<file path="src/rtl/uart_pkg.sv">
// Shared UART definitions: data width and transmit-buffer FSM state encoding.
package uart_pkg;

  localparam int unsigned UART_DATA_W = 8;

  typedef enum logic [1:0] {
    StIdle     = 2'd0,
    StStart    = 2'd1,
    StWaitAck  = 2'd2,
    StWaitDone = 2'd3
  } tx_state_e;

endpackage

</file>
<file path="src/rtl/uart_tx_fifo_if.sv">
// Handshake bundle between the host, the transmit buffer and the UART transmitter.
//   wr_data/wr_valid/wr_ready : host byte write handshake
//   flush                     : synchronous FIFO clear
//   tx_busy                   : transmitter is shifting a frame
//   tx_data/tx_start          : byte and launch pulse to the transmitter
//   count/empty/full/overflow : buffer status
interface uart_tx_fifo_if
  import uart_pkg::*;
#(
  parameter int unsigned ADDR_W = 4
);

  logic [UART_DATA_W-1:0] wr_data;
  logic                   wr_valid;
  logic                   wr_ready;
  logic                   flush;
  logic                   tx_busy;
  logic [UART_DATA_W-1:0] tx_data;
  logic                   tx_start;
  logic [ADDR_W:0]        count;
  logic                   empty;
  logic                   full;
  logic                   overflow;

  // Host/transmitter side.
  modport master (
    output wr_data, wr_valid, flush, tx_busy,
    input  wr_ready, tx_data, tx_start, count, empty, full, overflow
  );

  // Buffer side.
  modport slave (
    input  wr_data, wr_valid, flush, tx_busy,
    output wr_ready, tx_data, tx_start, count, empty, full, overflow
  );

endinterface

</file>
<file path="src/rtl/uart_sync_fifo.sv">
// Circular byte FIFO with a separate occupancy counter.
//   clk, rst : clock, synchronous active-high reset
//   flush    : clears pointers and count; overrides push and pop
//   push     : write wr_data at the tail
//   pop      : advance the head
//   head     : byte at the head (combinational read)
//   count    : occupancy 0..DEPTH; full/empty derived from it
module uart_sync_fifo
  import uart_pkg::*;
#(
  parameter int unsigned DEPTH  = 16,
  parameter int unsigned ADDR_W = 4
) (
  input  logic                   clk,
  input  logic                   rst,
  input  logic                   flush,
  input  logic                   push,
  input  logic                   pop,
  input  logic [UART_DATA_W-1:0] wr_data,
  output logic [UART_DATA_W-1:0] head,
  output logic [ADDR_W:0]        count,
  output logic                   full,
  output logic                   empty
);

  localparam logic [ADDR_W:0]   CntFull = (ADDR_W + 1)'(DEPTH);
  localparam logic [ADDR_W:0]   CntOne  = (ADDR_W + 1)'(1);
  localparam logic [ADDR_W-1:0] PtrOne  = ADDR_W'(1);

  logic [UART_DATA_W-1:0] mem [DEPTH];
  logic [ADDR_W-1:0]      wr_ptr_q, rd_ptr_q;
  logic [ADDR_W:0]        count_q;
  logic                   do_push, do_pop;

  assign full  = (count_q == CntFull);
  assign empty = (count_q == '0);
  assign count = count_q;
  assign head  = mem[rd_ptr_q];

  // Guard locally too so the FIFO cannot corrupt itself whatever the caller does.
  assign do_push = push && !flush && !full;
  assign do_pop  = pop  && !flush && !empty;

  // Storage is deliberately not reset.
  always_ff @(posedge clk) begin
    if (do_push) begin
      mem[wr_ptr_q] <= wr_data;
    end
  end

  always_ff @(posedge clk) begin
    if (rst || flush) begin
      wr_ptr_q <= '0;
      rd_ptr_q <= '0;
      count_q  <= '0;
    end else begin
      if (do_push) wr_ptr_q <= wr_ptr_q + PtrOne;
      if (do_pop)  rd_ptr_q <= rd_ptr_q + PtrOne;
      case ({do_push, do_pop})
        2'b10:   count_q <= count_q + CntOne;
        2'b01:   count_q <= count_q - CntOne;
        default: count_q <= count_q;
      endcase
    end
  end

endmodule

</file>
<file path="src/rtl/uart_tx_fifo.sv">
// Transmit-side byte buffer feeding the UART transmitter one frame at a time.
//   clk, rst : clock, synchronous active-high reset
//   bus      : slave side of uart_tx_fifo_if (host write handshake, flush,
//              transmitter start/busy handshake, status and sticky overflow)
module uart_tx_fifo
  import uart_pkg::*;
#(
  parameter int unsigned DEPTH  = 16,
  parameter int unsigned ADDR_W = 4
) (
  input logic           clk,
  input logic           rst,
  uart_tx_fifo_if.slave bus
);

  tx_state_e              state_q;
  logic [UART_DATA_W-1:0] tx_data_q;
  logic                   tx_start_q;
  logic                   overflow_q;
  logic [UART_DATA_W-1:0] head;
  logic                   full, empty;
  logic                   push, pop;

  assign bus.wr_ready = !full && !bus.flush;
  assign push         = bus.wr_valid && bus.wr_ready;
  // Only launch when the transmitter is idle; flush takes priority over a pop.
  assign pop          = (state_q == StIdle) && !empty && !bus.tx_busy && !bus.flush;

  uart_sync_fifo #(
    .DEPTH  (DEPTH),
    .ADDR_W (ADDR_W)
  ) u_fifo (
    .clk     (clk),
    .rst     (rst),
    .flush   (bus.flush),
    .push    (push),
    .pop     (pop),
    .wr_data (bus.wr_data),
    .head    (head),
    .count   (bus.count),
    .full    (full),
    .empty   (empty)
  );

  // Flush does not touch the FSM: a launched frame is allowed to finish.
  always_ff @(posedge clk) begin
    if (rst) begin
      state_q    <= StIdle;
      tx_data_q  <= '0;
      tx_start_q <= 1'b0;
    end else begin
      tx_start_q <= 1'b0;
      case (state_q)
        StIdle: begin
          if (pop) begin
            tx_data_q  <= head;
            tx_start_q <= 1'b1;
            state_q    <= StStart;
          end
        end
        StStart:    state_q <= StWaitAck;
        StWaitAck:  if (bus.tx_busy)  state_q <= StWaitDone;
        StWaitDone: if (!bus.tx_busy) state_q <= StIdle;
        default:    state_q <= StIdle;
      endcase
    end
  end

  always_ff @(posedge clk) begin
    if (rst || bus.flush) begin
      overflow_q <= 1'b0;
    end else if (bus.wr_valid && full) begin
      overflow_q <= 1'b1;
    end
  end

  assign bus.tx_data  = tx_data_q;
  assign bus.tx_start = tx_start_q;
  assign bus.full     = full;
  assign bus.empty    = empty;
  assign bus.overflow = overflow_q;

endmodule
</file>
<file path="src/flat_wrapper.sv">
// flat-port wrapper written by rule: the top's interface ports become plain ports
module uart_tx_fifo_flat import uart_pkg::*;
#(
  parameter int unsigned DEPTH  = 16,
  parameter int unsigned ADDR_W = 4
)
  (clk, rst, bus_wr_data, bus_wr_valid, bus_flush, bus_tx_busy, bus_wr_ready, bus_tx_data, bus_tx_start, bus_count, bus_empty, bus_full, bus_overflow);
  uart_tx_fifo_if #(.ADDR_W(ADDR_W)) bus_i ();
  input logic clk;
  input logic rst;
  input wire logic [$bits(bus_i.wr_data)-1:0] bus_wr_data;
  input wire logic [$bits(bus_i.wr_valid)-1:0] bus_wr_valid;
  input wire logic [$bits(bus_i.flush)-1:0] bus_flush;
  input wire logic [$bits(bus_i.tx_busy)-1:0] bus_tx_busy;
  output wire logic [$bits(bus_i.wr_ready)-1:0] bus_wr_ready;
  output wire logic [$bits(bus_i.tx_data)-1:0] bus_tx_data;
  output wire logic [$bits(bus_i.tx_start)-1:0] bus_tx_start;
  output wire logic [$bits(bus_i.count)-1:0] bus_count;
  output wire logic [$bits(bus_i.empty)-1:0] bus_empty;
  output wire logic [$bits(bus_i.full)-1:0] bus_full;
  output wire logic [$bits(bus_i.overflow)-1:0] bus_overflow;
  assign bus_i.wr_data = bus_wr_data;
  assign bus_i.wr_valid = bus_wr_valid;
  assign bus_i.flush = bus_flush;
  assign bus_i.tx_busy = bus_tx_busy;
  assign bus_wr_ready = bus_i.wr_ready;
  assign bus_tx_data = bus_i.tx_data;
  assign bus_tx_start = bus_i.tx_start;
  assign bus_count = bus_i.count;
  assign bus_empty = bus_i.empty;
  assign bus_full = bus_i.full;
  assign bus_overflow = bus_i.overflow;
  uart_tx_fifo #(.DEPTH(DEPTH), .ADDR_W(ADDR_W)) u_core (.clk(clk), .rst(rst), .bus(bus_i));
endmodule
</file>
<file path="config.mk">
export PLATFORM = ihp-sg13g2
export DESIGN_NAME = uart_tx_fifo_flat
export DESIGN_NICKNAME = d
export VERILOG_FILES = /design/src/rtl/uart_pkg.sv /design/src/rtl/uart_tx_fifo_if.sv /design/src/rtl/uart_sync_fifo.sv /design/src/rtl/uart_tx_fifo.sv /design/src/flat_wrapper.sv
export SDC_FILE = /design/constraint.sdc
export NUM_CORES = 1
export LEC_CHECK = 0
export BUFFER_PORTS_ARGS = -buffer_cell sg13g2_buf_2
export CAP_MARGIN = 20
export CORE_MARGIN = 24
export CORE_UTILIZATION = 48
export DETAILED_ROUTE_END_ITERATION = 6
export PLACE_DENSITY = 0.67
export SLEW_MARGIN = 10
export SYNTH_ARGS = -nofsm -noshare
export SYNTH_HDL_FRONTEND = slang
export SYNTH_SLANG_ARGS = --single-unit
</file>
<file path="constraint.sdc">
create_clock -name clk -period 1.6 [get_ports clk]
set_input_delay 0.32 -clock clk [delete_from_list [all_inputs] [get_ports clk]]
set_output_delay 0.32 -clock clk [all_outputs]
set_load 0.01 [all_outputs]
</file>
# == Word-level counts from Yosys, hierarchy flattened ==
# Memories as Yosys holds them, arrays and structs flattened. A register that Yosys moved wholly into a read port is not among the register bits.
# Index checks and enable logic that the tools add are counted.
# op_classes
add_sub_neg,4
n_eq_ne,9
muxes,8
n_bitwise,1
reduce_logical,21
# ops
op,n
$logic_and A1 B1 Y1,10
$pmux W5 S2,1
$add A4 B1 Y4 const B,2
$pmux W2 S4,1
$eq A2 B2 Y1 const B,3
$mux W2,3
$ne A2 B2 Y1 const B,3
$add A5 B1 Y5 const B,1
$eq A5 B5 Y1 const B,1
$logic_not A5 Y1,1
$sub A5 B1 Y5 const B,1
$eq A2 B1 Y1 const B,2
$logic_not A1 Y1,4
$mux W1,3
$reduce_and A3 Y1,1
$logic_not A2 Y1,1
$reduce_and A2 Y1,1
$reduce_bool A2 Y1,1
$reduce_or A2 Y1,1
$logic_or A1 B1 Y1,1
$not A1 Y1,1
# totals
register_bits,17
ramBits,128
in_bits,13
word_cells,50
memories,1
# mem_list
memory,words,word_bits,read_ports,rd_ports_with_merged_regs,write_ports,line_no,text
u_core.u_fifo.mem,16,8,1,1,1,uart_sync_fifo.sv:30,logic [UART_DATA_W-1:0] mem [DEPTH];

# == Longest topological paths before layout ==
# Gate-level depths: netlist of the first run.
# logic_depth
ltp_word,9
depth_mapped,8
depth_no_buf,5

# == Hierarchy ==
# Synthesis of the first run repeated with hierarchy kept, for this count alone.
# hier_totals
cells_unflattened,547
hier_area_um2,13723.5
# modules_own_cells
mod,n_inst,cells_each,area_each_um2
uart_sync_fifo,1,495,12694.7
uart_tx_fifo,1,52,1028.8

# == Worst setup path before layout of the first run ==
# No wires, ideal clock.
# synth_path
kind,reg2reg
from,"register u_core.u_fifo.count_q[0], in the netlist u_core.u_fifo.count[0]"
to,memory u_core.u_fifo.mem[13][0]
arrival_time_ns,1.123
required_time_ns,1.478
slack_ns,0.355
stages_incl_launch_ff,9
synth_period_minus_slack_ns,1.245
path_cell_list,dfrbpq_1 -> buf_8 -> nor4_2 -> a21o_2 -> buf_8 -> nor4_2 -> and3_1 -> buf_8 -> mux2_1
# synth_via
elab_chain_cells,8
# synth_lines
element,line_no,text
start: declaration,uart_sync_fifo.sv:32,logic [ADDR_W:0] count_q;
start signal: assignment,uart_sync_fifo.sv:60,2'b10: count_q <= count_q + CntOne;
start signal: assignment,uart_sync_fifo.sv:61,2'b01: count_q <= count_q - CntOne;
start signal: assignment,uart_sync_fifo.sv:62,default: count_q <= count_q;
$eq A5 B5 Y1 *,uart_sync_fifo.sv:35,assign full = (count_q == CntFull);
$logic_not A1 Y1 *,"uart_sync_fifo.sv:41, uart_tx_fifo.sv:24",
$logic_and A1 B1 Y1,uart_tx_fifo.sv:24,assign bus.wr_ready = !full && !bus.flush;
$logic_and A1 B1 Y1,uart_tx_fifo.sv:25,assign push = bus.wr_valid && bus.wr_ready;
$logic_and A1 B1 Y1,uart_sync_fifo.sv:41,assign do_push = push && !flush && !full;
$logic_and A1 B1 Y1 *,uart_sync_fifo.sv:41,
$mux W1 *,uart_sync_fifo.sv:46,if (do_push) begin
$mux W1 (not written as such) *,uart_sync_fifo.sv:47,mem[wr_ptr_q] <= wr_data;
end: declaration,uart_sync_fifo.sv:30,
# Every way passes the cells marked *; elsewhere a longest branch is shown, timed or not.

# == Final worst setup path of the first run ==
# layout_path
from,"register u_core.u_fifo.count_q[3], in the netlist u_core.u_fifo.count[3]"
to,memory u_core.u_fifo.mem[15][6]
# The elaborated chain is that of the path after synthesis.

==> flow_summary.json, run 1 <==
{
  "grt_setup_unrepaired": "no",
  "layout_common_cells": "153 x dfrbpq_1, 153 x tiehi, 128 x mux2_1, 42 x buf_2, 42 x buf_1",
  "h-tree-depth": 5,
  "p_leak_nw": 803,
  "utilization_pct": 59.0,
  "core_sq_mm": 0.0270,
  "finalHoldWorstSlack_ns": 0.103,
  "grt_max_degree": 17,
  "min_path_cells": 2,
  "tightest_slew_ns": 0.535,
  "seqPwrFrac_pct": 53.6,
  "antenna_found_initial": 0,
  "overflow": 0,
  "detail-route-antenna-nets": 0,
  "avgViaCountPerCell": 5.79,
  "synth_seq_area_share_pct": 56.6,
  "tns_ns": 0,
  "dieArea_sq_mm": 0.0459,
  "drc": 0,
  "nFillCells": 1295,
  "fin_cells": 737,
  "placementRows": 43,
  "max_cap_viol_count": 0,
  "nets": 745,
  "start_kind": "flop",
  "slew_violations": 0,
  "drt-total-wl_mm": 22.0,
  "power_frac_clock_pct": 43.0,
  "via_count": 4269,
  "postCtsSetupRepairBufs": 0,
  "dr.pass1.iters": 4,
  "wl_metal2_mm": 11.5,
  "status": "complete, but fails checks",
  "syn_inst": 494,
  "slew_headroom_pct": 78.7,
  "die_y_um": 214,
  "ios": 31,
  "power_switching_mw": 1.51,
  "drt_iter0_drc": 141,
  "cts_made_buffers": 49,
  "clk_path_buf_depth": 3,
  "r2r_start": "u_core.u_fifo.count[3]$_SDFFE_PP0P_",
  "grt_pass1_wl_mm": 34.0,
  "reg2reg_slack_ns": 0.17,
  "power_density_mw_per_mm2": 626,
  "hold_start": "rst",
  "hold_viol": 0,
  "clk_latency_ns": 0.37,
  "critical_path_class": "flop to flop",
  "dp.cells": 681,
  "areaGrowthSynthToFinish_pct": 20.3,
  "synth_area_sq_mm": 0.0133,
  "finalWorstSetupSlack_ns": 0.167,
  "hpwl_mm": 15.7,
  "port_buffers": 30,
  "min_to": "u_core.state_q[0]$_SDFFE_PP0P_",
  "drv_fanout": 1,
  "die_w_um": 214,
  "clock-sinks": 153,
  "place_ws_ns": 0.0179,
  "worstPathArrival_ns": 1.68,
  "finalClockSkew_ns": 0.00659,
  "r2r_cells": 5,
  "comb_power_share_pct": 3.4,
  "r2r-end": "u_core.u_fifo.mem[15][6]$_DFFE_PP_",
  "cts_tree": "done",
  "irDropWorstVdd_mv": 18.4,
  "yosysWarnings": 1,
  "layout_min_cycle_time_ns": 1.43,
  "taps": 0,
  "wl_per_cell_um": 29.9,
  "drive_gt1_share_pct": 14.5,
  "setup_viol": 0,
  "worstSetupEndpointType": "flop",
  "yosys-top-cells-area": "dfrbpq_1 57%, mux2_1 18%, mux4_1 12%",
  "fmax_mhz": 698,
  "p_int_mw": 8.46,
  "dr_wl_metal3_mm": 10.3,
  "worstPathMaxFanout": 8,
  "post-route-cell-area_sq_mm": 0.0159,
  "synth.avg_cell_area_sq_um": 26.8,
  "fin_crit_sh_pct": 89.6,
  "start_util_pct": 49.1,
  "power_switching_share_pct": 15.2,
  "placed_cell_area_sq_mm": 0.0144,
  "wl_metal4_um": 151,
  "antenna_cells": 0,
  "grt_usage_pct": 6.68,
  "yosysTopAreaCell": "dfrbpq_1",
  "hold_path.class": "primary input to flop",
  "grt_pass1_vias": 4748,
  "path_clk_slew_ns": 0.03,
  "clockRootBuffer": "buf_8",
  "synth_top_area_share_pct": 56.6,
  "gp_congestion": 0.476,
  "violations": "max-fanout violations",
  "ys_types": 35,
  "ys_seq_elements": 153,
  "total_power_mw": 9.97,
  "crit_required_ns": 1.85
}
## cells in the mapped netlist (all sizes together)
cell type,n
inv,4
nand2b,1
buf,47
xnor2,6
and2,3
xor2,4
and4,1
o21ai,1
a21o,5
mux2,128
mux4,40
nand3,10
tiehi,1
or4,2
dlygate4sd2,8
or3,2
nand2,33
or2,2
nor2,14
and3,1
a21oi,16
nor4,4
a22oi,1
nand4,2
nor2b,2
dfrbpq,153
nor3,3
## power by group through the flow
| stage | clock network, mW | logic [mW] | registers [mW] |
|---|---|---|---|
| 2_1_floorplan | 0 | 0.267 | 5.38 |
| 3_3_place_gp | 0 | 0.325 | 5.39 |
| 3_5_place_dp | 0 | 0.330 | 5.39 |
| 4_1_cts | 4.33 | 0.333 | 5.35 |
| 5_1_grt | 4.50 | 0.372 | 5.35 |
| 6_report | 4.29 | 0.336 | 5.35 |
## registers in the layout, indices dropped and copies added (netlist names)
| register | cells |
|---|---|
| u_core.u_fifo.mem | 128 |
| u_core.u_fifo.count | 5 |
| u_core.bus.tx_start | 1 |
| u_core.u_fifo.wr_ptr_q | 4 |
| u_core.bus.overflow | 1 |
| u_core.u_fifo.rd_ptr_q | 4 |
| u_core.state_q | 2 |
| u_core.bus.tx_data | 8 |
## worst max path at each step
stage | slack [ns] | from | endpoint | cells past startpoint
4_1_cts | 0.11 | u_core.u_fifo.count[3]$_SDFFE_PP0P_ | u_core.u_fifo.mem[13][5]$_DFFE_PP_ | 6
3_5_place_dp | 0.02 | bus_flush | u_core.u_fifo.mem[13][5]$_DFFE_PP_ | 6
2_1_floorplan | 0.35 | u_core.u_fifo.count[0]$_SDFFE_PP0P_ | u_core.u_fifo.mem[13][0]$_DFFE_PP_ | 8
6_report | 0.17 | u_core.u_fifo.count[3]$_SDFFE_PP0P_ | u_core.u_fifo.mem[15][6]$_DFFE_PP_ | 5
5_1_grt | 0.04 | u_core.u_fifo.count[3]$_SDFFE_PP0P_ | u_core.u_fifo.mem[15][2]$_DFFE_PP_ | 5
3_3_place_gp | 0.04 | bus_flush | u_core.u_fifo.mem[13][6]$_DFFE_PP_ | 6
## logic make-up (layout without fill, tap and decap cells)
group           count (synthesis)  count (layout)  share of synthesized area, %
buf+inv                        59             150                          5.96
other cells                     1             153                        0.0548
simple gates                   80              80                          5.49
compound gates                 23              23                          1.82
mux                           168             168                          29.0
xor+xnor                       10              10                          1.10
flops                         153             153                          56.6
## layer usage
layer | vias up | share of wire, % | global-route usage, %
Metal1 | 2274 | - | -
Metal2 | 1971 | 52 | 15.9
Metal3 | 20 | 47 | 11.3
Metal4 | 4 | 0.69 | 0
Metal5 | - | 0.050 | 0
## what timing repair did
action	4_1_cts	5_1_grt
setup endpoints to repair	0	1
resized for setup	0	1
hold buffers	0	0
## layout make-up
type                    instances  area, sq um  area share, %
multi-input cells             281         4960           31.1
flip-flops and latches        153         7500           47.0
tie cells                     153         1110           6.97
clock buffers                  49         1500           9.44
clock inverters                 7         38.1          0.239
inverters                       4         21.8          0.137
repair buffers                 90          809           5.08
## worst max-delay path: stages (launching register included)
cell and delay (ns):
dfrbpq_1 0.22, nor4_2 0.06, a21o_2 0.17, nor3_2 0.15, nand3_1 0.47, mux2_1 0.23
(Power assumes the default switching activity.)
==> run 2, diff against run 1 <==
--- a/config.mk
+++ b/config.mk
@@ -5,7 +5,7 @@
 export SDC_FILE = /design/constraint.sdc
 export NUM_CORES = 1
 export LEC_CHECK = 0
-export BUFFER_PORTS_ARGS = -buffer_cell sg13g2_buf_2
+export BUFFER_PORTS_ARGS = -buffer_cell sg13g2_buf_1
 export CAP_MARGIN = 20
 export CORE_MARGIN = 24
 export CORE_UTILIZATION = 48
==> constraint.sdc (replaced) <==
create_clock -name clk -period 1.6 [get_ports clk]
set_input_delay 0.32 -clock clk [delete_from_list [all_inputs] [get_ports clk]]
set_output_delay 0.32 -clock clk [all_outputs]
set_load 0.05 [all_outputs]
==> flow_summary.json, run 2 (synthesis results as in run 1) <==
{
  "max_cap_viol_count": 0,
  "regArea_sq_mm": 0.00750,
  "hold_viol": 0,
  "drc": 0,
  "multi_input_comb_area_sq_mm": 0.00496,
  "worstSetupEndpointType": "primary output",
  "slew_headroom_pct": 78.1,
  "detail-route-antenna-nets": 0,
  "taps": 0,
  "clk_latency_ns": 0.37,
  "tightest_slew_ns": 0.549,
  "die_y_um": 214,
  "start_kind": "flop",
  "cts_made_buffers": 49,
  "critical_path_class": "flop to primary output",
  "grt_usage_pct": 6.70,
  "ios": 31,
  "metal3_usage_pct": 10.9,
  "wl_per_cell_um": 29.9,
  "gp_congestion": 0.475,
  "clockRootBuffer": "buf_8",
  "drt-total-wl_mm": 22.0,
  "crit_slowest_cell": "dfrbpq_1",
  "slew_violations": 0,
  "antenna_cells": 0,
  "layout_common_cells": "153 x dfrbpq_1, 153 x tiehi, 128 x mux2_1, 66 x buf_1, 40 x mux4_1",
  "nFillCells": 1299,
  "dr.pass1.iters": 4,
  "metal4_usage_pct": 0.272,
  "drv_fanout": 1,
  "start_util_pct": 49.1,
  "worstPathArrival_ns": 1.16,
  "grt_setup_unrepaired": "no",
  "cts_tree": "done",
  "cpPeakStageDelay_ns": 0.22,
  "cp_cell_sequence": "nor4_2 -> buf_2 -> and2_1 -> buf_4",
  "grt_max_degree": 17,
  "clk_path_buf_depth": 3,
  "setup_viol": 0,
  "fin_crit_sh_pct": 92.8,
  "port_buffers": 30,
  "dp.cells": 679,
  "grt.busiest_layer": "Metal2",
  "finalClockSkew_ns": 0.0103,
  "via_count": 4294,
  "placementRows": 43,
  "crit_required_ns": 1.28,
  "top_register": "u_core.u_fifo.mem",
  "status": "complete, but fails checks",
  "hold_path.class": "primary input to flop",
  "largest_register_ffs": 128,
  "path_clk_slew_ns": 0.03,
  "hpwl_mm": 15.6,
  "areaGrowthSynthToFinish_pct": 19.9,
  "crit_family": "simple AND/OR/NAND/NOR gates",
  "h-tree-depth": 5,
  "layout_min_cycle_time_ns": 1.48,
  "avgViaCountPerCell": 5.84,
  "drt_iter0_drc": 186,
  "p_leak_nw": 805,
  "overflow": 0,
  "clock-sinks": 153,
  "globalRoutemetal2Util_pct": 16.2,
  "antenna_found_initial": 0,
  "tns_ns": 0,
  "worstPathMaxFanout": 6,
  "drive_gt1_share_pct": 10.9,
  "violations": "max-fanout violations",
  "fmax_mhz": 674,
  "core_sq_mm": 0.0270,
  "irDropWorstVdd_mv": 7.82,
  "postCtsSetupRepairBufs": 0,
  "nets": 743,
  "fin_cells": 735,
  "dieArea_sq_mm": 0.0459,
  "worst-path-buf-inv": 2,
  "grt_pass1_vias": 4759,
  "die_w_um": 214,
  "grt_pass1_wl_mm": 34.2,
  "power_density_mw_per_mm2": 627
}
run 2: layer usage:
layer / wire, um / vias up
Metal5: 3 / -
Metal4: 387 / 2
Metal3: 9950 / 49
Metal2: 11600 / 1979
Metal1: - / 2264
run 2: worst paths after layout:
kind	start	to	slack, ns	cells after the start
setup reg to reg	u_core.u_fifo.count[1]$_SDFFE_PP0P_	u_core.u_fifo.mem[15][1]$_DFFE_PP_	0.12	5
hold reg to reg	u_core.bus.overflow$_SDFFE_PP0P_	u_core.bus.overflow$_SDFFE_PP0P_	0.28	2
setup / recovery	u_core.u_fifo.count[1]$_SDFFE_PP0P_	bus_full	0.12	4
hold / removal	rst	u_core.state_q[0]$_SDFFE_PP0P_	0.14	2
run 2: stage by stage:
step	worst slack, ns	cell area [sq um]	util (%)	power [mW]	hold slack, ns
finish	0.115	15900	58.9	9.96	0.139
global route	0.00825	15900	58.9	10.2	0.129
CTS	0.0282	15900	58.8	10.0	0.110
detailed placement	0.0527	14300	53.1	5.72	0.283
global placement	0.0809	14300	53.1	5.71	0.270
floorplan	0.179	14400	-	5.66	0.299
run 2: area by class of cell:
type | count | area share, %
timing repair buffer | 88 | 4.82
sequential | 153 | 47.2
clock buffer | 49 | 9.46
tie | 153 | 6.99
inverter | 4 | 0.137
multi-input combinational | 281 | 31.2
clock inverter | 7 | 0.240
run 2: worst register-to-register path, delay by kind of cell (launching register included):
family	cells	stage delay [ns]
compound gates	1	0.19
flops	1	0.24
mux	1	0.25
simple gates	3	0.68
run 2: timing repair:
| item | CTS | global route |
|---|---|---|
| hold buffers | 0 | 0 |
| gates cloned | 0 | 0 |
| resized for setup | 1 | 4 |
| pin swaps | 0 | 1 |
| endpoints found under the setup margin | 1 | 3 |
| endpoints found under the hold margin | 0 | 0 |
run 2: power breakdown:
group	internal [mW]	switching [mW]	total (mW)
Combinational	0.166	0.169	0.336
Clock	2.97	1.30	4.28
Sequential	5.31	0.0354	5.35
Total	8.45	1.51	9.96
